This run uses the IHP SG13G2 PDK with a modified .lib file. The gates' delay, capacitance and power values were changed, so the results differ from those of the original IHP SG13G2. The other PDK files (.lef, .gds, wire RC) are unchanged.

### config.mk
export PLATFORM = ihp-sg13g2
export DESIGN_NAME = mem_port_arbiter
export DESIGN_NICKNAME = d
export VERILOG_FILES = /design/src/rtl/mem_port_arbiter.sv
export SDC_FILE = /design/constraint.sdc
export NUM_CORES = 1
export LEC_CHECK = 0
export BUFFER_PORTS_ARGS = -buffer_cell sg13g2_buf_2
export CORE_UTILIZATION = 55
export DETAILED_ROUTE_END_ITERATION = 12
export GPL_TIMING_DRIVEN = 0
export LIB_FILES = /design/modified/sg13g2_stdcell_typ_1p20V_25C.lib
export MAX_ROUTING_LAYER = Metal4
export PLACE_DENSITY = 0.86
export SYNTH_ARGS = -nofsm -noshare
export SYNTH_HDL_FRONTEND = slang
export SYNTH_SLANG_ARGS = --single-unit
### constraint.sdc
create_clock -name clock -period 1.9 [get_ports clock]
set_input_delay 0.285 -clock clock [delete_from_list [all_inputs] [get_ports clock]]
set_output_delay 0.285 -clock clock [all_outputs]
set_load 0.02 [all_outputs]
### src/rtl/mem_port_arbiter.sv
// mem_port_arbiter: serialises the MEM-stage data access and the IF-stage
// fetch of one pipeline step onto a single Wishbone-classic port, and stalls
// the pipeline through mem_busy until both accesses have completed.
module mem_port_arbiter #(
   parameter int unsigned DATA_SIZE = 32,
   parameter int unsigned TIMEOUT   = 255
) (
   input  logic                   clock,
   input  logic                   reset,
   input  logic                   inst_req,
   input  logic [DATA_SIZE-1:0]   inst_addr,
   output logic [31:0]            inst_data,
   input  logic                   data_rd_en,
   input  logic                   data_wr_en,
   input  logic [DATA_SIZE-1:0]   data_addr,
   input  logic [DATA_SIZE-1:0]   data_wr_data,
   input  logic [DATA_SIZE/8-1:0] data_byte_en,
   output logic [DATA_SIZE-1:0]   data_rd_data,
   output logic                   mem_busy,
   output logic                   bus_timeout,
   output logic                   bus_cyc,
   output logic                   bus_stb,
   output logic                   bus_we,
   output logic [DATA_SIZE-1:0]   bus_addr,
   output logic [DATA_SIZE/8-1:0] bus_sel,
   output logic [DATA_SIZE-1:0]   bus_wr_data,
   input  logic [DATA_SIZE-1:0]   bus_rd_data,
   input  logic                   bus_ack
);

   localparam int unsigned SEL_W = DATA_SIZE / 8;
   localparam int unsigned CNT_W = 8;

   typedef enum logic [1:0] {
      IDLE = 2'd0,
      DATA = 2'd1,
      INST = 2'd2,
      DONE = 2'd3
   } state_t;

   state_t               state;
   logic                 cap_we;
   logic                 cap_inst_req;
   logic [DATA_SIZE-1:0] cap_inst_addr;
   logic [CNT_W-1:0]     wait_cnt;

   logic                 data_req_c;
   logic                 in_access_c;
   logic                 ack_c;
   logic                 expire_c;
   logic                 finish_c;
   logic [31:0]          fetch_word_c;

   // Request decode and access-termination conditions; an ack always wins
   // over a timeout expiring in the same cycle.
   assign data_req_c  = data_rd_en | data_wr_en;
   assign in_access_c = (state == DATA) || (state == INST);
   assign ack_c       = in_access_c & bus_ack;
   assign expire_c    = in_access_c & ~bus_ack & (wait_cnt == CNT_W'(TIMEOUT - 1));
   assign finish_c    = ack_c | expire_c;

   // Instruction word selection: on a 64-bit bus address bit 2 picks the half.
   generate
      if (DATA_SIZE == 64) begin : g_wide_fetch
         assign fetch_word_c = cap_inst_addr[2] ? bus_rd_data[63:32] : bus_rd_data[31:0];
      end else begin : g_narrow_fetch
         assign fetch_word_c = bus_rd_data[31:0];
      end
   endgenerate

   // Sequencer: state, request capture, wait counter, results and the
   // registered bus interface. The data-access fields are held directly in the
   // bus output registers, loaded on the edge that leaves IDLE.
   always_ff @(posedge clock) begin
      if (!reset) begin
         state         <= IDLE;
         cap_we        <= 1'b0;
         cap_inst_req  <= 1'b0;
         cap_inst_addr <= '0;
         wait_cnt      <= '0;
         inst_data     <= '0;
         data_rd_data  <= '0;
         bus_timeout   <= 1'b0;
         bus_cyc       <= 1'b0;
         bus_stb       <= 1'b0;
         bus_we        <= 1'b0;
         bus_addr      <= '0;
         bus_sel       <= '0;
         bus_wr_data   <= '0;
      end else begin
         bus_timeout <= 1'b0;
         case (state)
            IDLE: begin
               if (data_req_c || inst_req) begin
                  cap_we        <= data_wr_en;
                  cap_inst_req  <= inst_req;
                  cap_inst_addr <= inst_addr;
                  wait_cnt      <= '0;
               end
               if (data_req_c) begin
                  state       <= DATA;
                  bus_cyc     <= 1'b1;
                  bus_stb     <= 1'b1;
                  bus_we      <= data_wr_en;
                  bus_addr    <= data_addr;
                  bus_sel     <= data_byte_en;
                  bus_wr_data <= data_wr_data;
               end else if (inst_req) begin
                  state       <= INST;
                  bus_cyc     <= 1'b1;
                  bus_stb     <= 1'b1;
                  bus_we      <= 1'b0;
                  bus_addr    <= inst_addr;
                  bus_sel     <= {SEL_W{1'b1}};
                  bus_wr_data <= '0;
               end
            end

            DATA: begin
               if (finish_c) begin
                  if (!cap_we) begin
                     data_rd_data <= ack_c ? bus_rd_data : '0;
                  end
                  bus_timeout <= expire_c;
                  wait_cnt    <= '0;
                  if (cap_inst_req) begin
                     state       <= INST;
                     bus_cyc     <= 1'b1;
                     bus_stb     <= 1'b1;
                     bus_we      <= 1'b0;
                     bus_addr    <= cap_inst_addr;
                     bus_sel     <= {SEL_W{1'b1}};
                     bus_wr_data <= '0;
                  end else begin
                     state       <= DONE;
                     bus_cyc     <= 1'b0;
                     bus_stb     <= 1'b0;
                     bus_we      <= 1'b0;
                     bus_addr    <= '0;
                     bus_sel     <= '0;
                     bus_wr_data <= '0;
                  end
               end else begin
                  wait_cnt <= wait_cnt + CNT_W'(1);
               end
            end

            INST: begin
               if (finish_c) begin
                  inst_data   <= ack_c ? fetch_word_c : 32'h0;
                  bus_timeout <= expire_c;
                  wait_cnt    <= '0;
                  state       <= DONE;
                  bus_cyc     <= 1'b0;
                  bus_stb     <= 1'b0;
                  bus_we      <= 1'b0;
                  bus_addr    <= '0;
                  bus_sel     <= '0;
                  bus_wr_data <= '0;
               end else begin
                  wait_cnt <= wait_cnt + CNT_W'(1);
               end
            end

            DONE: begin
               state <= IDLE;
            end

            default: begin
               state <= IDLE;
            end
         endcase
      end
   end

   // Pipeline stall: live request decode in IDLE, held through the accesses,
   // released in DONE so the pipeline advances on the edge that ends it.
   always_comb begin
      mem_busy = 1'b0;
      if (reset) begin
         case (state)
            IDLE:    mem_busy = data_req_c | inst_req;
            DATA:    mem_busy = 1'b1;
            INST:    mem_busy = 1'b1;
            default: mem_busy = 1'b0;
         endcase
      end
   end

endmodule

### ihp-sg13g2_excerpts/config.mk
# Some lines of ihp-sg13g2/config.mk
# A value set with ?= is a default, which the design's own settings replace.
export DONT_USE_CELLS += \
sg13g2_lgcp_1 \
sg13g2_sighold \
sg13g2_slgcp_1 \
sg13g2_dfrbp_2
export CORE_MARGIN ?= 17.5
export PLACE_DENSITY ?= 0.65
export MIN_ROUTING_LAYER    ?= Metal2
export MAX_ROUTING_LAYER    ?= Metal5
### ihp-sg13g2_excerpts/tech.lef
# Some lines of ihp-sg13g2/lef/sg13g2_tech.lef
LAYER Metal1
  TYPE ROUTING ;
  DIRECTION HORIZONTAL ;
  PITCH 0.42 ;
  WIDTH 0.16 ;
END Metal1
LAYER Metal2
  TYPE ROUTING ;
  DIRECTION VERTICAL ;
  PITCH 0.48 ;
  WIDTH 0.20 ;
END Metal2
LAYER Metal3
  TYPE ROUTING ;
  DIRECTION HORIZONTAL ;
  PITCH 0.42 ;
  WIDTH 0.20 ;
END Metal3
LAYER Metal4
  TYPE ROUTING ;
  DIRECTION VERTICAL ;
  PITCH 0.48 ;
  WIDTH 0.20 ;
END Metal4
LAYER Metal5
  TYPE ROUTING ;
  DIRECTION HORIZONTAL ;
  PITCH 0.42 ;
  WIDTH 0.20 ;
END Metal5
# Some lines of ihp-sg13g2/lef/sg13g2_stdcell.lef
SITE CoreSite
  CLASS CORE ;
  SIZE 0.48 BY 3.78 ;
END CoreSite
### ihp-sg13g2_excerpts/setRC.tcl
# Some lines of ihp-sg13g2/setRC.tcl
# kohm/um and pF/um, for estimates until the routed wires are extracted.
set_layer_rc -layer Metal2 -resistance 2.53519E-03 -capacitance 1.69121E-04
set_layer_rc -layer Metal3 -resistance 1.54329E-03 -capacitance 1.82832E-04
set_layer_rc -layer Metal4 -resistance 6.31424E-04 -capacitance 1.66454E-04
set_layer_rc -layer Metal5 -resistance 6.84051E-04 -capacitance 8.57431E-05
set_wire_rc -signal -resistance 2.07259E-03 -capacitance 1.73072E-04
set_wire_rc -clock -resistance 2.48603E-03 -capacitance 1.44812E-04
### ihp-sg13g2_excerpts/modified/cells.lib
/* modified .lib: these are not the original PDK's values */
/* An excerpt, not the whole library; the values are the modified ones that the flow read. Cells:
   for some kinds of gate, the type with the most total area after synthesis of the first run. It
   also covers part of the worst setup path after layout of the first run. Delay tables are given
   for some arcs of that path, cut to the rows and columns near its slews and loads. The other
   tables are samples, cut to their first index points. Other cells, attributes and tables are
   omitted. */
/* /design/modified/sg13g2_stdcell_typ_1p20V_25C.lib (modified) */
library (sg13g2_stdcell_typ_1p20V_25C) {
  delay_model : table_lookup;
  capacitive_load_unit (1,pf);
  leakage_power_unit : "1pW";
  time_unit : "1ns";
  voltage_unit : "1V";
  nom_voltage : 1.2;
  power_lut_template (POWER_7x7ds1) {
    variable_1 : input_transition_time;
    variable_2 : total_output_net_capacitance;
  }
  lu_table_template (TIMING_DELAY_7x7ds1) {
    variable_1 : input_net_transition;
    variable_2 : total_output_net_capacitance;
  }
  power_lut_template (passive_POWER_7x1ds1) {
    variable_1 : input_transition_time;
  }
  cell (sg13g2_a22oi_1) {
    area : 10.8486;
    cell_leakage_power : 184.69;
    pin (Y) {
      direction : "output";
      function : "!((A1*A2)+(B1*B2))";
      timing () {
        related_pin : "A1";
        timing_sense : negative_unate;
        timing_type : combinational;
        cell_rise (TIMING_DELAY_7x7ds1) {
          index_1 ("0.0186, 0.0966, 0.174");
          index_2 ("0.001, 0.0234, 0.039");
          values ( \
            "0.0405565, 0.139162, 0.206806", \
            "0.061521, 0.164142, 0.232065", \
            "0.0739879, 0.184934, 0.253465" \
          );
        }
      }
    }
    pin (A1) {
      direction : "input";
      capacitance : 0.00226564;
    }
    pin (A2) {
      direction : "input";
      capacitance : 0.00225985;
    }
    pin (B1) {
      direction : "input";
      capacitance : 0.00221765;
    }
    pin (B2) {
      direction : "input";
      capacitance : 0.00220123;
    }
  }
  cell (sg13g2_and2_1) {
    area : 9.072;
    cell_leakage_power : 159.628;
    pin (X) {
      direction : "output";
      function : "(A*B)";
      timing () {
        related_pin : "A";
        timing_sense : positive_unate;
        timing_type : combinational;
        cell_rise (TIMING_DELAY_7x7ds1) {
          index_1 ("0.0966, 0.174, 0.3294");
          index_2 ("0.001, 0.0234");
          values ( \
            "0.104396, 0.17834", \
            "0.126788, 0.201607", \
            "0.158434, 0.236345" \
          );
        }
      }
    }
    pin (A) {
      direction : "input";
      capacitance : 0.00226288;
    }
    pin (B) {
      direction : "input";
      capacitance : 0.00225715;
    }
  }
  cell (sg13g2_buf_2) {
    area : 9.072;
    pin (X) {
      direction : "output";
      function : "A";
      timing () {
        related_pin : "A";
        timing_sense : positive_unate;
        timing_type : combinational;
        cell_rise (TIMING_DELAY_7x7ds1) {
          index_1 ("0.0186, 0.0966");
          index_2 ("0.001, 0.0468, 0.078, 0.1296");
          values ( \
            "0.0577503, 0.129988, 0.175066, 0.249176", \
            "0.0963137, 0.169665, 0.214693, 0.288751" \
          );
        }
      }
    }
    pin (A) {
      direction : "input";
      capacitance : 0.00220018;
    }
  }
  cell (sg13g2_buf_8) {
    area : 23.5872;
    cell_leakage_power : 1004.4;
    pin (X) {
      direction : "output";
      function : "A";
    }
    pin (A) {
      direction : "input";
      capacitance : 0.00719526;
    }
  }
  cell (sg13g2_dfrbpq_1) {
    area : 48.9888;
    cell_leakage_power : 765.774;
    pin (Q) {
      direction : "output";
      function : "IQ";
      timing () {
        related_pin : "CLK";
        timing_sense : non_unate;
        timing_type : rising_edge;
        cell_rise (TIMING_DELAY_7x7ds1) {
          index_1 ("0.0186, 0.0966");
          index_2 ("0.001, 0.0234");
          values ( \
            "0.142244, 0.201616", \
            "0.176434, 0.236329" \
          );
        }
      }
    }
    pin (CLK) {
      direction : "input";
      capacitance : 0.00235423;
      internal_power () {
        rise_power (passive_POWER_7x1ds1) {
          index_1 ("0.0186, 0.0966, 0.174");
          values ( \
            "0.0121515, 0.0117266, 0.0117556" \
          );
        }
      }
    }
    pin (D) {
      direction : "input";
      capacitance : 0.00120668;
    }
    pin (RESET_B) {
      direction : "input";
      capacitance : 0.00432366;
    }
    ff (IQ,IQN) {
      clear : "RESET_B'";
      clocked_on : "CLK";
      next_state : "D";
    }
  }
  cell (sg13g2_inv_1) {
    area : 5.4432;
    cell_leakage_power : 66.7834;
    pin (Y) {
      direction : "output";
      function : "!(A)";
      timing () {
        related_pin : "A";
        timing_sense : negative_unate;
        timing_type : combinational;
        cell_rise (TIMING_DELAY_7x7ds1) {
          index_1 ("0.0186, 0.0966, 0.174");
          index_2 ("0.001, 0.0234");
          values ( \
            "0.01748, 0.0721624", \
            "0.0338584, 0.108272", \
            "0.0420404, 0.136876" \
          );
        }
      }
    }
    pin (A) {
      direction : "input";
      capacitance : 0.00194987;
    }
  }
  cell (sg13g2_mux2_1) {
    area : 18.144;
    cell_leakage_power : 332.558;
    pin (X) {
      direction : "output";
      function : "(!S*A0)+(S*A1)";
      timing () {
        related_pin : "A0";
        timing_sense : positive_unate;
        timing_type : combinational;
        cell_rise (TIMING_DELAY_7x7ds1) {
          index_1 ("0.0186, 0.0966");
          index_2 ("0.001, 0.0234");
          values ( \
            "0.0505456, 0.0957274", \
            "0.0732667, 0.118661" \
          );
        }
      }
    }
    pin (A0) {
      direction : "input";
      capacitance : 0.00186297;
    }
    pin (A1) {
      direction : "input";
      capacitance : 0.00193269;
    }
    pin (S) {
      direction : "input";
      capacitance : 0.00338371;
    }
  }
  cell (sg13g2_nand2_1) {
    area : 7.2576;
    cell_leakage_power : 86.9328;
    pin (Y) {
      direction : "output";
      function : "!(A*B)";
      timing () {
        related_pin : "A";
        timing_sense : negative_unate;
        timing_type : combinational;
        cell_rise (TIMING_DELAY_7x7ds1) {
          index_1 ("0.0186, 0.0966, 0.174");
          index_2 ("0.001, 0.0234");
          values ( \
            "0.0195375, 0.0746999", \
            "0.0375868, 0.111381", \
            "0.0465942, 0.140445" \
          );
        }
      }
      internal_power () {
        related_pin : "B";
        rise_power (POWER_7x7ds1) {
          index_1 ("0.0186, 0.0966");
          index_2 ("0.001, 0.0234, 0.039");
          values ( \
            "0.00235932, 0.00253777, 0.00250792", \
            "0.00217481, 0.00237313, 0.00237941" \
          );
        }
      }
    }
    pin (A) {
      direction : "input";
      capacitance : 0.00245304;
    }
    pin (B) {
      direction : "input";
      capacitance : 0.0025314;
    }
  }
  cell (sg13g2_nor2_1) {
    area : 7.2576;
    cell_leakage_power : 103.654;
    pin (Y) {
      direction : "output";
      function : "!(A+B)";
    }
    pin (A) {
      direction : "input";
      capacitance : 0.00246295;
    }
    pin (B) {
      direction : "input";
      capacitance : 0.00236444;
    }
  }
  cell (sg13g2_nor3_1) {
    area : 9.072;
    pin (Y) {
      direction : "output";
      function : "!(A+B+C)";
      timing () {
        related_pin : "C";
        timing_sense : negative_unate;
        timing_type : combinational;
        cell_fall (TIMING_DELAY_7x7ds1) {
          index_1 ("0.0186, 0.0966");
          index_2 ("0.001, 0.0234");
          values ( \
            "0.0226709, 0.0696416", \
            "0.0450522, 0.113471" \
          );
        }
      }
    }
    pin (A) {
      direction : "input";
      capacitance : 0.00243889;
    }
    pin (B) {
      direction : "input";
      capacitance : 0.00244803;
    }
    pin (C) {
      direction : "input";
      capacitance : 0.002348;
    }
  }
  cell (sg13g2_o21ai_1) {
    area : 9.072;
    cell_leakage_power : 112.71;
    pin (Y) {
      direction : "output";
      function : "!((A1+A2)*B1)";
      timing () {
        related_pin : "A1";
        timing_sense : negative_unate;
        timing_type : combinational;
        cell_rise (TIMING_DELAY_7x7ds1) {
          index_1 ("0.0186, 0.0966");
          index_2 ("0.001, 0.0234, 0.039");
          values ( \
            "0.0741941, 0.248226, 0.367392", \
            "0.105837, 0.284196, 0.403676" \
          );
        }
      }
      internal_power () {
        related_pin : "B1";
        rise_power (POWER_7x7ds1) {
          index_1 ("0.0186, 0.0966");
          index_2 ("0.001, 0.0234, 0.039");
          values ( \
            "0.00212315, 0.002767, 0.00275744", \
            "0.00193088, 0.00247109, 0.00251995" \
          );
        }
      }
    }
    pin (A1) {
      direction : "input";
      capacitance : 0.00219151;
    }
    pin (A2) {
      direction : "input";
      capacitance : 0.00217139;
    }
    pin (B1) {
      direction : "input";
      capacitance : 0.00208626;
    }
  }
  cell (sg13g2_or2_1) {
    area : 9.072;
    cell_leakage_power : 171.194;
    pin (X) {
      direction : "output";
      function : "(A+B)";
    }
    pin (A) {
      direction : "input";
      capacitance : 0.00192563;
    }
    pin (B) {
      direction : "input";
      capacitance : 0.00179175;
    }
  }
  cell (sg13g2_or3_1) {
    area : 12.7008;
    pin (X) {
      direction : "output";
      function : "(A+B+C)";
      timing () {
        related_pin : "C";
        timing_sense : positive_unate;
        timing_type : combinational;
        cell_rise (TIMING_DELAY_7x7ds1) {
          index_1 ("0.0966, 0.174, 0.3294");
          index_2 ("0.001, 0.0234, 0.039");
          values ( \
            "0.0620736, 0.106978, 0.136083", \
            "0.0773314, 0.123029, 0.152291", \
            "0.0988123, 0.146857, 0.175706" \
          );
        }
      }
    }
    pin (A) {
      direction : "input";
      capacitance : 0.0020235;
    }
    pin (B) {
      direction : "input";
      capacitance : 0.00197155;
    }
    pin (C) {
      direction : "input";
      capacitance : 0.0018744;
    }
  }
  cell (sg13g2_tiehi) {
    area : 7.2576;
    cell_leakage_power : 101.616;
    pin (L_HI) {
      direction : "output";
      function : "1";
    }
  }
  cell (sg13g2_xnor2_1) {
    area : 14.5152;
    pin (Y) {
      direction : "output";
      function : "!(A^B)";
      timing () {
        related_pin : "A";
        timing_sense : non_unate;
        timing_type : combinational;
        cell_fall (TIMING_DELAY_7x7ds1) {
          index_1 ("0.0186, 0.0966, 0.174, 0.3294");
          index_2 ("0.001, 0.0234");
          values ( \
            "0.0324579, 0.0962824", \
            "0.0516949, 0.120957", \
            "0.064281, 0.142313", \
            "0.0816616, 0.177666" \
          );
        }
      }
    }
    pin (A) {
      direction : "input";
      capacitance : 0.00483474;
    }
    pin (B) {
      direction : "input";
      capacitance : 0.00437595;
    }
  }
  cell (sg13g2_xor2_1) {
    area : 14.5152;
    cell_leakage_power : 171.88;
    pin (X) {
      direction : "output";
      function : "(A^B)";
    }
    pin (A) {
      direction : "input";
      capacitance : 0.00494093;
    }
    pin (B) {
      direction : "input";
      capacitance : 0.00441662;
    }
  }
}
# results with the modified .lib
=== Yosys cells after proc, flatten, opt, wreduce, memory -nomap -nowiden ===
Index checks and enable logic that the tools add are counted.

* Bitwise logic cells: 8
* Add/sub/neg operators: 1
* Reduce and logical (&&, ||, !) cells: 14
* Eq/ne operators: 9
* Mux-type cells: 36

{| class="wikitable"
|+ Operators with widths
! operator !! count
|-
| $mux W32 || 8
|-
| $pmux W32 S3 || 1
|-
| $pmux W32 S2 || 1
|-
| $mux W4 || 5
|-
| $mux W8 || 2
|-
| $pmux W8 S2 || 1
|-
| $pmux W4 S3 || 1
|-
| $reduce_and A3 Y1 || 4
|-
| $mux W1 || 9
|-
| $add A8 B1 Y8 const B || 1
|-
| $eq A8 B8 Y1 const B || 1
|-
| $mux W2 || 4
|-
| $pmux W2 S4 || 1
|-
| $ne A2 B2 Y1 const B || 3
|-
| $reduce_and A2 Y1 || 3
|-
| $eq A2 B2 Y1 const B || 2
|-
| $pmux W1 S2 || 2
|-
| $reduce_and A4 Y1 || 1
|-
| $and A1 B1 Y1 || 3
|-
| $ne A3 B3 Y1 const B || 1
|-
| $or A1 B1 Y1 || 3
|-
| $pmux W1 S3 || 1
|-
| $reduce_bool A3 Y1 || 1
|-
| $eq A2 B1 Y1 const B || 1
|-
| other kinds (6) || 8
|}

* Register bits after elaboration: 179
* Bits of input ports: 138
* Word-level logic and storage cells: 81
* Output and inout port bits: 137

=== Depth between registers and ports, before layout ===
Gate-level depths: netlist of the first run.

* Depth after elaboration: 7
* Depth in mapped cells: 9
* Mapped depth without buffers: 5

=== Worst setup path before layout of the first run ===
No wires, ideal clock.

* Kind: input -> output
* From: input reset
* To: output mem_busy
* Setup slack: 769 ps
* Buffers on the path: 3
* Stages on the path: 5
* Arrival: 846 ps
* Required time: 1615 ps
* Cells stage by stage: buf_1 inv_1 buf_1 buf_1 nor2_1

* Cells in the longest elaborated chain, start to end: 1

{| class="wikitable"
|+ Ends and longest elaborated chain
! item !! line !! text
|-
| start, declared || 9 || <nowiki>input logic reset,</nowiki>
|-
| $mux W1 || 180 || <nowiki>if (reset) begin</nowiki>
|-
| end, declared || 19 || <nowiki>output logic mem_busy,</nowiki>
|}

No other way between the ends.

=== Final worst setup path of the first run ===
* From: register state[1]
* To: register bus_addr[10]

* Cells in the longest elaborated chain, start to end: 7
* Elaborated cells between the ends (all ways): 14
* Those cells by class: 5 x eq/ne; 1 x mux; 4 x bitwise; 4 x reduce/logical

{| class="wikitable"
|+ Ends and longest elaborated chain
! item !! line !! text
|-
| start, declared || 41 || <nowiki>state_t state;</nowiki>
|-
| start signal, assigned || 76 || <nowiki>state <= IDLE;</nowiki>
|-
| start signal, assigned || 101 || <nowiki>state <= DATA;</nowiki>
|-
| start signal, assigned || 109 || <nowiki>state <= INST;</nowiki>
|-
| $eq A2 B1 Y1 or $eq A2 B2 Y1 (tied branches) || 57, 92 ||
|-
| $logic_or A1 B1 Y1 || 57 || <nowiki>assign in_access_c = (state == DATA) || (state == INST);</nowiki>
|-
| $and A1 B1 Y1 (2 in series) || 59 || <nowiki>assign expire_c = in_access_c & ~bus_ack & (wait_cnt == CNT_W'(TIMEOUT - 1));</nowiki>
|-
| $or A1 B1 Y1 || 60 || <nowiki>assign finish_c = ack_c | expire_c;</nowiki>
|-
| $ne A2 B2 Y1 (no source line) || -- ||
|-
| $reduce_and A4 Y1 (no source line) || -- ||
|-
| end signal, assigned || 105 || <nowiki>bus_addr <= data_addr;</nowiki>
|-
| end signal, assigned || 113 || <nowiki>bus_addr <= inst_addr;</nowiki>
|-
| end signal, assigned || 131 || <nowiki>bus_addr <= cap_inst_addr;</nowiki>
|-
| end, declared || 24 || <nowiki>output logic [DATA_SIZE-1:0] bus_addr,</nowiki>
|}

Several ways; a longest one is shown, not always the timed one.
A chain may end at the register's enable or synchronous reset.

=== Cells and area after synthesis of the first run, for the excerpt's cell types ===
{| class="wikitable"
|+ Instances and area
! cell !! count !! total area (um^2)
|-
| dfrbpq_1 || 179 || 8769.0
|-
| nand2_1 || 167 || 1212.0
|-
| o21ai_1 || 105 || 952.6
|-
| mux2_1 || 32 || 580.6
|-
| inv_1 || 101 || 549.8
|-
| a22oi_1 || 35 || 379.7
|-
| nor2_1 || 50 || 362.9
|-
| nor3_1 || 40 || 362.9
|-
| buf_8 || 15 || 353.8
|-
| and2_1 || 34 || 308.4
|-
| xor2_1 || 6 || 87.1
|-
| buf_2 || 5 || 45.4
|-
| xnor2_1 || 2 || 29.0
|-
| or2_1 || 3 || 27.2
|-
| or3_1 || 1 || 12.7
|-
| tiehi || 1 || 7.3
|-
| other types (16) || 110 || 1115.9
|-
| total || 886 || 15156.2
|}

=== Cell delays on the worst setup path of the routed design of the first run ===
Extracted parasitics: loads include the wires, and delays are computed at the effective capacitance, not at the whole load.

* Kind: register -> register
* Clock arrival at the launching flip-flop: 0.3531 ns

{| class="wikitable"
|+ Arcs
! cell !! timing arc !! transitions !! input wire delay (ns) !! input slew (ns) !! fanout !! load capacitance (pF) !! cell delay (ns)
|-
| dfrbpq_1 || CLK->Q || rise->rise || 0.0000 || 0.0256 || 2 || 0.0136 || 0.1788
|-
| buf_8 || A->X || rise->rise || 0.0001 || 0.0582 || 3 || 0.0134 || 0.0824
|-
| buf_1 || A->X || rise->rise || 0.0001 || 0.0227 || 8 || 0.0378 || 0.1616
|-
| xnor2_1 || A->Y || rise->fall || 0.0005 || 0.1639 || 4 || 0.0192 || 0.1250
|-
| nor4_2 || A->Y || fall->rise || 0.0002 || 0.0938 || 5 || 0.0217 || 0.2472
|-
| or3_1 || C->X || rise->rise || 0.0002 || 0.2225 || 1 || 0.0079 || 0.0984
|-
| buf_8 || A->X || rise->rise || 0.0000 || 0.0316 || 3 || 0.0159 || 0.0700
|-
| buf_8 || A->X || rise->rise || 0.0002 || 0.0225 || 3 || 0.0395 || 0.0747
|-
| buf_2 || A->X || rise->rise || 0.0001 || 0.0329 || 8 || 0.0661 || 0.1642
|-
| buf_8 || A->X || rise->rise || 0.0017 || 0.1450 || 3 || 0.0168 || 0.1189
|-
| buf_1 || A->X || rise->rise || 0.0001 || 0.0286 || 8 || 0.0376 || 0.1639
|-
| and2_1 || A->X || rise->rise || 0.0003 || 0.1633 || 1 || 0.0051 || 0.1373
|-
| nor3_1 || C->Y || rise->fall || 0.0001 || 0.0405 || 1 || 0.0059 || 0.0405
|}

* Arrival: 2.0195 ns
* Required time: 2.1417 ns
* Setup slack: 0.1222 ns

# results with the modified .lib
==> out/qor.csv, run 1 <==
metric,value,unit
synth.top_cells.by_count,"179 x dfrbpq_1, 167 x nand2_1, 105 x o21ai_1",
fp.dieW,201.0,microns
cp.required,2140,ps
synth.avg_cell_area,17.11,sq um
grt_first_pass_wirelength,56230,microns
drt_iter0_drc,454,
clkPwrFrac,38.7,%
fanout_violations,1,
routed_wl,37800,microns
max_stage_delay,250,ps
period_needed,1778,ps
via_count,7729,
multiInputGateArea,4991,sq um
startpoint_type,register,
gp_congestion,0.7102,
n_fill_cell,1118,
cp_max_fo,8,
muxShareOfSynthArea,3.831,%
syn-cell-area,15160,sq um
io_pins,275,
violations,fanout limit,
setup_ws,122.2,ps
nets,1580,
hold_violations,0,
synth_xor_area_share,0.7662,%
synthCells,886,
ir_drop,8739,uV
yosys.cell_count.top_type,dfrbpq_1,
clock_skew,15.34,ps
cts_resized,0,
grt_pass1_vias,7920,
hold_buffers,0,
dr_wl_metal4,1865,microns
wl_metal3,15880,microns
yosysSeqAreaShare,57.86,%
crit_type,register to register,
max_slew.worst_pin.slew,262.5,ps
rows,43,
dp_hpwl,29790,microns
grt_overflow,0,
top_layer,Metal4,
power_density,587.6,nW/um^2
clk_path_buf_depth,3,
grtUsageTotal,17.13,%
synth_seq_cells,179,
h-tree-depth,5,
area_growth,38.16,%
synth_compound_area_share,11.10,%
hold_class,input port to register,
clk_latency,370,ps
yosysWarnings,1,
place_inst,1391,
drive_above_1_share,25.19,%
synthDistinctLibCells,32,
fin_cells,1453,
power.leakage,828.7,nW
tritoncts,built,
final.period_utilization,93.57,%
cp-end-kind,register,
remaining_drc_errors,0,
slew_headroom,89.53,%
cts_sinks,179,
maxCapViolCount,0,
synth_ff_type,dfrbpq_1,
yosysTopAreaCellShare,57.86,%
synth_top_area_cell,dfrbpq_1,
cp_common_cell,buf_8,
nWellTaps,0,
synth_simple_gate_area_share,17.23,%
dp_worst_setup_slack,67.73,ps
synth_comb_area_leader,simple AND/OR/NAND/NOR gates,
io_buffers,273,
grt_setup_unrepaired,false,
core-area,26920,sq um
seqPwrFrac,49.8,%
finalSetupTns,0,ps
wl_metal2,20050,microns
postCtsSetupBuffers,0,
vias_per_cell,5.319,
switching_power,1.851,mW
p_total,12.31,mW
p_comb_share,11.5,%
start_util,56.31,%
drv_slew,0,
worst-endpoint-arrival,2020,ps
diodes,0,
die_area,40410,sq um
ant_nets,0,
outcome,"complete, but fails checks",
synth.area.top_cells,"dfrbpq_1 58%, nand2_1 8.0%, o21ai_1 6.3%",
cpMaxStageDelayCell,nor4_2,
die_h,201.0,microns
regArea,8769,sq um
antenna_found_initial,0,
wl_per_cell,26.01,microns
internal_power,10.45,mW
root_buffer,buf_8,
path_clk_slew,30,ps
crit_path_cell_trace,"buf_8, buf_1, xnor2_1, nor4_2, or3_1, buf_8, buf_8, buf_2, buf_8, buf_1, and2_1, nor3_1",
setup_viol,0,
cts_buffers,49,
grt_max_degree,17,
drt_first_pass_iters,5,
swShare,15.04,%
clock.fmax,562.5,MHz
## placed cells by master (no fill, tap or decap), types with 3 or more instances in the layout
cell / count
nand3b_1: 3
mux2_1: 32
xor2_1: 6
a22oi_1: 35
buf_1: 93
nor3_1: 40
tiehi: 179
buf_8: 48
or2_1: 3
o21ai_1: 105
and2_1: 34
inv_1: 101
dfrbpq_1: 179
nor2_1: 50
nand3_1: 4
nor2b_1: 5
nand2_1: 167
and3_1: 5
buf_16: 19
a21oi_1: 37
buf_2: 292
## worst paths after layout
kind	start	cells after the start	endpoint	slack, ps
max	state[1]	12	bus_addr[10]	120
min	inst_addr[11]	3	cap_inst_addr[11]	70
max reg2reg	state[1]	12	bus_addr[10]	120
min reg2reg	cap_inst_addr[6]	2	cap_inst_addr[6]	250
## worst max-delay path, delay by kind of cell, from the launching register on
family	cells	cell delay, ps
simple gates	4	530
xor+xnor	1	130
buf+inv	7	820
flops	1	180
## power groups by stage
stage               combinational, mW  sequential, mW  clock (mW)
global route                     1.52            6.15        4.97
CTS                              1.40            6.13        4.79
finish                           1.41            6.13        4.77
global placement                 1.28            6.16           0
detailed placement               1.38            6.17           0
floorplan                       0.648            6.29           0
## metrics by stage
step                      utilization (%)  hold slack (ps)  instance area (sq um)
after floorplan                         -            232.6                  16450
after global placement              70.31            239.1                  18930
after detailed placement            71.77            242.2                  19320
after CTS                           77.80            54.45                  20940
after global routing                77.80            22.04                  20940
final                               77.80            74.19                  20940
## state kept, by name (all words and copies together) (netlist names)
| register | count |
|---|---|
| bus_sel | 4 |
| bus_stb | 1 |
| data_rd_data | 32 |
| cap_inst_addr | 32 |
| state | 2 |
| bus_addr | 32 |
| bus_we | 1 |
| bus_wr_data | 32 |
| cap_inst_req | 1 |
| wait_cnt | 8 |
| bus_timeout | 1 |
| cap_we | 1 |
| inst_data | 32 |
## logic make-up (layout without fill, tap and decap cells)
kind of cell	count (synthesis)	after routing
other cells	1	179
buf+inv	165	554
simple gates	323	323
compound gates	178	178
xor+xnor	8	8
flops	179	179
mux	32	32
## per-layer routing
layer | GRT usage (%) | vias up
Metal1 | - | 3957
Metal2 | 32.18 | 3510
Metal3 | 18.35 | 262
Metal4 | 0.5199 | 0
Metal5 | - | -
## cell type report
| class | instances | area share (%) |
|---|---|---|
| plain buffers | 64 | 4.011 |
| multi-input cells | 541 | 23.83 |
| tie cells | 179 | 6.203 |
| clock buffers | 62 | 7.746 |
| inverters | 101 | 2.625 |
| flip-flops and latches | 179 | 41.87 |
| repair buffers | 327 | 13.71 |
(Power assumes the default switching activity.)
==> run 2: changes to the inputs <==
--- a/config.mk
+++ b/config.mk
@@ -6,12 +6,12 @@
 export NUM_CORES = 1
 export LEC_CHECK = 0
 export BUFFER_PORTS_ARGS = -buffer_cell sg13g2_buf_2
-export CORE_UTILIZATION = 55
+export CORE_UTILIZATION = 56
 export DETAILED_ROUTE_END_ITERATION = 12
 export GPL_TIMING_DRIVEN = 0
 export LIB_FILES = /design/modified/sg13g2_stdcell_typ_1p20V_25C.lib
 export MAX_ROUTING_LAYER = Metal4
-export PLACE_DENSITY = 0.86
+export PLACE_DENSITY = 0.87
 export SYNTH_ARGS = -nofsm -noshare
 export SYNTH_HDL_FRONTEND = slang
 export SYNTH_SLANG_ARGS = --single-unit
# results with the modified .lib
==> run 2 against run 1 <==
  * The run still ends with fanout limit unresolved
  * Flip-flop and latch count unchanged
  * Total power increased by 0.22%
  * Utilization rose by 0.68 points
  * Global-route usage rose by 0.62 points
  * Setup slack improved by 13 ps
  * Hold slack better by 3.9 ps
  * Register-to-register slack about the same
  * First-iteration DRC count grew 18%
  * Highest routed layer unchanged
==> out/qor.csv, run 2 (synthesis gave the netlist of run 1 again) <==
metric,value,unit
outcome,"complete, but fails checks",
violations,fanout limit,
drt_first_pass_iters,4,
grt_setup_unrepaired,false,
layout_commonest_cell,buf_2,
clock_skew,8.591,ps
postCtsSetupBuffers,0,
antenna_found_initial,0,
slew_headroom,89.80,%
hold_violations,0,
diodes,0,
cp_num_buf_inv,7,
cts_sinks,179,
clock.fmax,566.5,MHz
drv_slew,0,
regArea,8769,sq um
dp_hpwl,29390,microns
area_growth,38.16,%
root_buffer,buf_8,
cp_common_cell,buf_8,
period_needed,1765,ps
drt_iter0_drc,534,
fanout_violations,1,
cp_max_fo,8,
max_stage_delay,200,ps
startpoint_type,register,
worst-endpoint-arrival,1990,ps
nets,1580,
cts_buffers,49,
via_count,7899,
core-area,26680,sq um
power.leakage,802.4,nW
gp_congestion,0.7099,
placed_area,19320,sq um
start_util,56.81,%
ant_nets,0,
grt_max_degree,17,
die_area,39810,sq um
multiInputGateArea,4991,sq um
grt_pass1_vias,8024,
fp.dieW,199.5,microns
final_cell_mix,"292 x buf_2, 179 x dfrbpq_1, 179 x tiehi",
cp.required,2130,ps
io_pins,275,
setup_ws,134.8,ps
cpMaxStageDelayCell,nor4_2,
clk_path_buf_depth,3,
nWellTaps,0,
grt_first_pass_wirelength,57980,microns
remaining_drc_errors,0,
crit_type,register to register,
clk_latency,360,ps
wl_per_cell,26.91,microns
n_fill_cell,1098,
grt_overflow,0,
hold_class,input port to register,
power_density,588.9,nW/um^2
finalSetupTns,0,ps
grtUsageTotal,17.74,%
final_cell_area,20940,sq um
drive_above_1_share,25.19,%
max_slew.worst_pin.slew,255.6,ps
cp-end-kind,register,
die_h,199.5,microns
holdWs,78.13,ps
ir_drop,11750,uV
critPathTopFamily,buffers and inverters,
dp_worst_setup_slack,58.03,ps
setup_viol,0,
io_buffers,273,
hold_buffers,0,
final.period_utilization,92.90,%
crit_path_cell_trace,"buf_8, buf_1, xnor2_1, nor4_2, or3_1, buf_8, buf_8, buf_2, buf_8, buf_1, nor2_1, nor3_1",
routed_wl,39090,microns
path_clk_slew,30,ps
tritoncts,built,
h-tree-depth,5,
rows,43,
vias_per_cell,5.436,
maxCapViolCount,0,
run 2: area by class of cell:
type                    instances  share of cell area, %
flip-flops and latches        179                  41.87
multi-input cells             541                  23.83
repair buffers                327                  13.71
clock buffers                  62                  7.746
tie cells                     179                  6.203
plain buffers                  64                  4.011
inverters                     101                  2.625
run 2: path summary, 6_finish.rpt:
check | startpoint | end | slack (ps) | cells after the start
worst max-delay path | state[1] | bus_addr[8] | 130 | 12
worst min-delay path | inst_addr[13] | cap_inst_addr[13] | 80 | 3
worst max register to register | state[1] | bus_addr[8] | 130 | 12
worst min register to register | cap_inst_addr[7] | cap_inst_addr[7] | 250 | 2
run 2: stage by stage:
step	util (%)	cells	power, mW
4_1_cts	78.49	1453	12.33
2_1_floorplan	-	1064	6.933
6_report	78.49	1453	12.33
3_5_place_dp	72.40	1391	7.551
5_1_grt	78.49	1453	12.65
3_3_place_gp	70.93	1337	7.442
run 2: power breakdown:
group | total (mW) | internal (mW) | switching (mW)
Clock | 4.79 | 3.70 | 1.09
Sequential | 6.13 | 6.04 | 0.0920
Combinational | 1.41 | 0.718 | 0.696
run 2: timing repair:
action                     in CTS  in global routing
resized for setup               1                  0
pin swaps                       0                  1
setup endpoints to repair       1                  6
run 2: worst min-delay path, cell delays in order:
cell	delay, ps
buf_2	60
nand2_1	30
a21oi_1	30
run 2: per-layer routing:
layer / vias up / GRT usage, % / routed length (microns)
Metal3: 321 / 18.79 / 16150
Metal2: 3612 / 33.49 / 20560
Metal1: 3966 / - / -
Metal5: - / - / 0
Metal4: 0 / 0.6679 / 2381
==> run 3: changes to the inputs <==
--- a/config.mk
+++ b/config.mk
@@ -6,12 +6,12 @@
 export NUM_CORES = 1
 export LEC_CHECK = 0
 export BUFFER_PORTS_ARGS = -buffer_cell sg13g2_buf_2
-export CORE_UTILIZATION = 56
+export CORE_UTILIZATION = 40
 export DETAILED_ROUTE_END_ITERATION = 12
 export GPL_TIMING_DRIVEN = 0
 export LIB_FILES = /design/modified/sg13g2_stdcell_typ_1p20V_25C.lib
 export MAX_ROUTING_LAYER = Metal4
-export PLACE_DENSITY = 0.87
+export PLACE_DENSITY = 0.65
 export SYNTH_ARGS = -nofsm -noshare
 export SYNTH_HDL_FRONTEND = slang
 export SYNTH_SLANG_ARGS = --single-unit
# results with the modified .lib
==> run 3 against run 2 <==
  * The run still ends with fanout limit unresolved
  * Sequential power barely moved
  * Routed wire length fell by 4.2%
  * Setup slack improved by 72 ps
  * Hold slack got worse by 6.9 ps
  * Clock skew barely moved
  * Critical path type is now input port to output port
  * Largest cell class unchanged
==> out/qor.csv, run 3 (synthesis gave the netlist of run 1 again) <==
metric,value,unit
grt_overflow,0,
path_clk_slew,30,ps
nets,1580,
start_util,40.45,%
fp.dieW,229.7,microns
nWellTaps,0,
fanout_violations,1,
gp_congestion,0.7406,
hold_violations,0,
layout_commonest_cell,buf_2,
drt_first_pass_iters,4,
max_slew.worst_pin.slew,268.1,ps
cts_sinks,179,
cp.required,1620,ps
outcome,"complete, but fails checks",
grt_setup_unrepaired,false,
routed_wl,37430,microns
via_count,7378,
final.period_utilization,89.11,%
setup_viol,0,
period_needed,1693,ps
root_buffer,buf_8,
drv_slew,0,
rows,51,
hold_buffers,0,
cp_max_fo,8,
cp-end-kind,output port,
violations,fanout limit,
vias_per_cell,5.078,
drt_iter0_drc,317,
setup_ws,207.0,ps
area_growth,38.16,%
finalSetupTns,0,ps
grt_first_pass_wirelength,55520,microns
die_area,52750,sq um
drive_above_1_share,25.19,%
final_cell_mix,"292 x buf_2, 179 x dfrbpq_1, 179 x tiehi",
worst-endpoint-arrival,1410,ps
remaining_drc_errors,0,
grt_max_degree,17,
die_h,229.7,microns
startpoint_type,input port,
io_pins,275,
clk_path_buf_depth,3,
clock_skew,8.229,ps
grt_pass1_vias,8007,
h-tree-depth,5,
wl_per_cell,25.76,microns
crit_type,input port to output port,
ant_nets,0,
ir_drop,17710,uV
io_buffers,273,
maxCapViolCount,0,
diodes,0,
dp_worst_setup_slack,47.97,ps
clk_latency,360,ps
cts_buffers,49,
slew_headroom,89.31,%
grtUsageTotal,12.79,%
dp_hpwl,29940,microns
n_fill_cell,2123,
power_density,589.1,nW/um^2
clock.fmax,590.7,MHz
core-area,37480,sq um
hold_class,input port to register,
antenna_found_initial,0,
holdWs,71.26,ps
power.leakage,1920,nW
tritoncts,built,
==> run 3: cell counts in the layout (fill, tap and decap cells not counted) <==
No cell type changed its count.
==> run 3: metal layers <==
| metal | global-route usage (%) | routed length [microns] |
|---|---|---|
| Metal5 | - | 0 |
| Metal4 | 0.04967 | 688 |
| Metal3 | 15.51 | 17270 |
| Metal2 | 22.10 | 19480 |
==> run 3: final timing paths <==
kind	slack, ps	cells after the start	endpoint	startpoint
worst max-delay path	210	8	mem_busy	reset
worst min-delay path	70	3	bus_wr_data[31]	data_wr_data[31]
worst max register to register	220	12	bus_addr[2]	state[1]
worst min register to register	250	2	cap_inst_addr[17]	cap_inst_addr[17]
==> run 3: what timing repair did <==
item | 4_1_cts | 5_1_grt
endpoints found under the setup margin | 0 | 24
setup buffers | 0 | 0
gates resized for setup | 0 | 1
==> run 3: per-stage QoR <==
step,cells,utilization (%),power (mW),cell area [sq um]
3_3_place_gp,1337,50.50,7.478,18930
4_1_cts,1453,55.88,12.39,20940
5_1_grt,1453,55.88,12.71,20940
6_report,1453,55.88,12.34,20940
3_5_place_dp,1391,51.55,7.570,19320
2_1_floorplan,1064,-,6.933,16450
==> run 3: area by class of cell <==
| class | count | area [sq um] | area share (%) |
|---|---|---|---|
| Clock buffer | 62 | 1622 | 7.746 |
| Tie cell | 179 | 1299 | 6.203 |
| Buffer | 64 | 840.1 | 4.011 |
| Multi-Input combinational cell | 541 | 4991 | 23.83 |
| Inverter | 101 | 549.8 | 2.625 |
| Sequential cell | 179 | 8769 | 41.87 |
| Timing Repair Buffer | 327 | 2870 | 13.71 |
==> run 3: report_power, final <==
group	switching, mW	internal [mW]	total (mW)
registers	0.0862	6.04	6.12
clock network	1.12	3.70	4.82
logic	0.674	0.717	1.39
total	1.88	10.5	12.3
==> run 3: critical path, stage by stage <==
cell and delay (ps):
buf_1 80, inv_1 150, buf_1 140, buf_1 190, buf_1 150, buf_1 200
nor2_1 80, buf_2 120
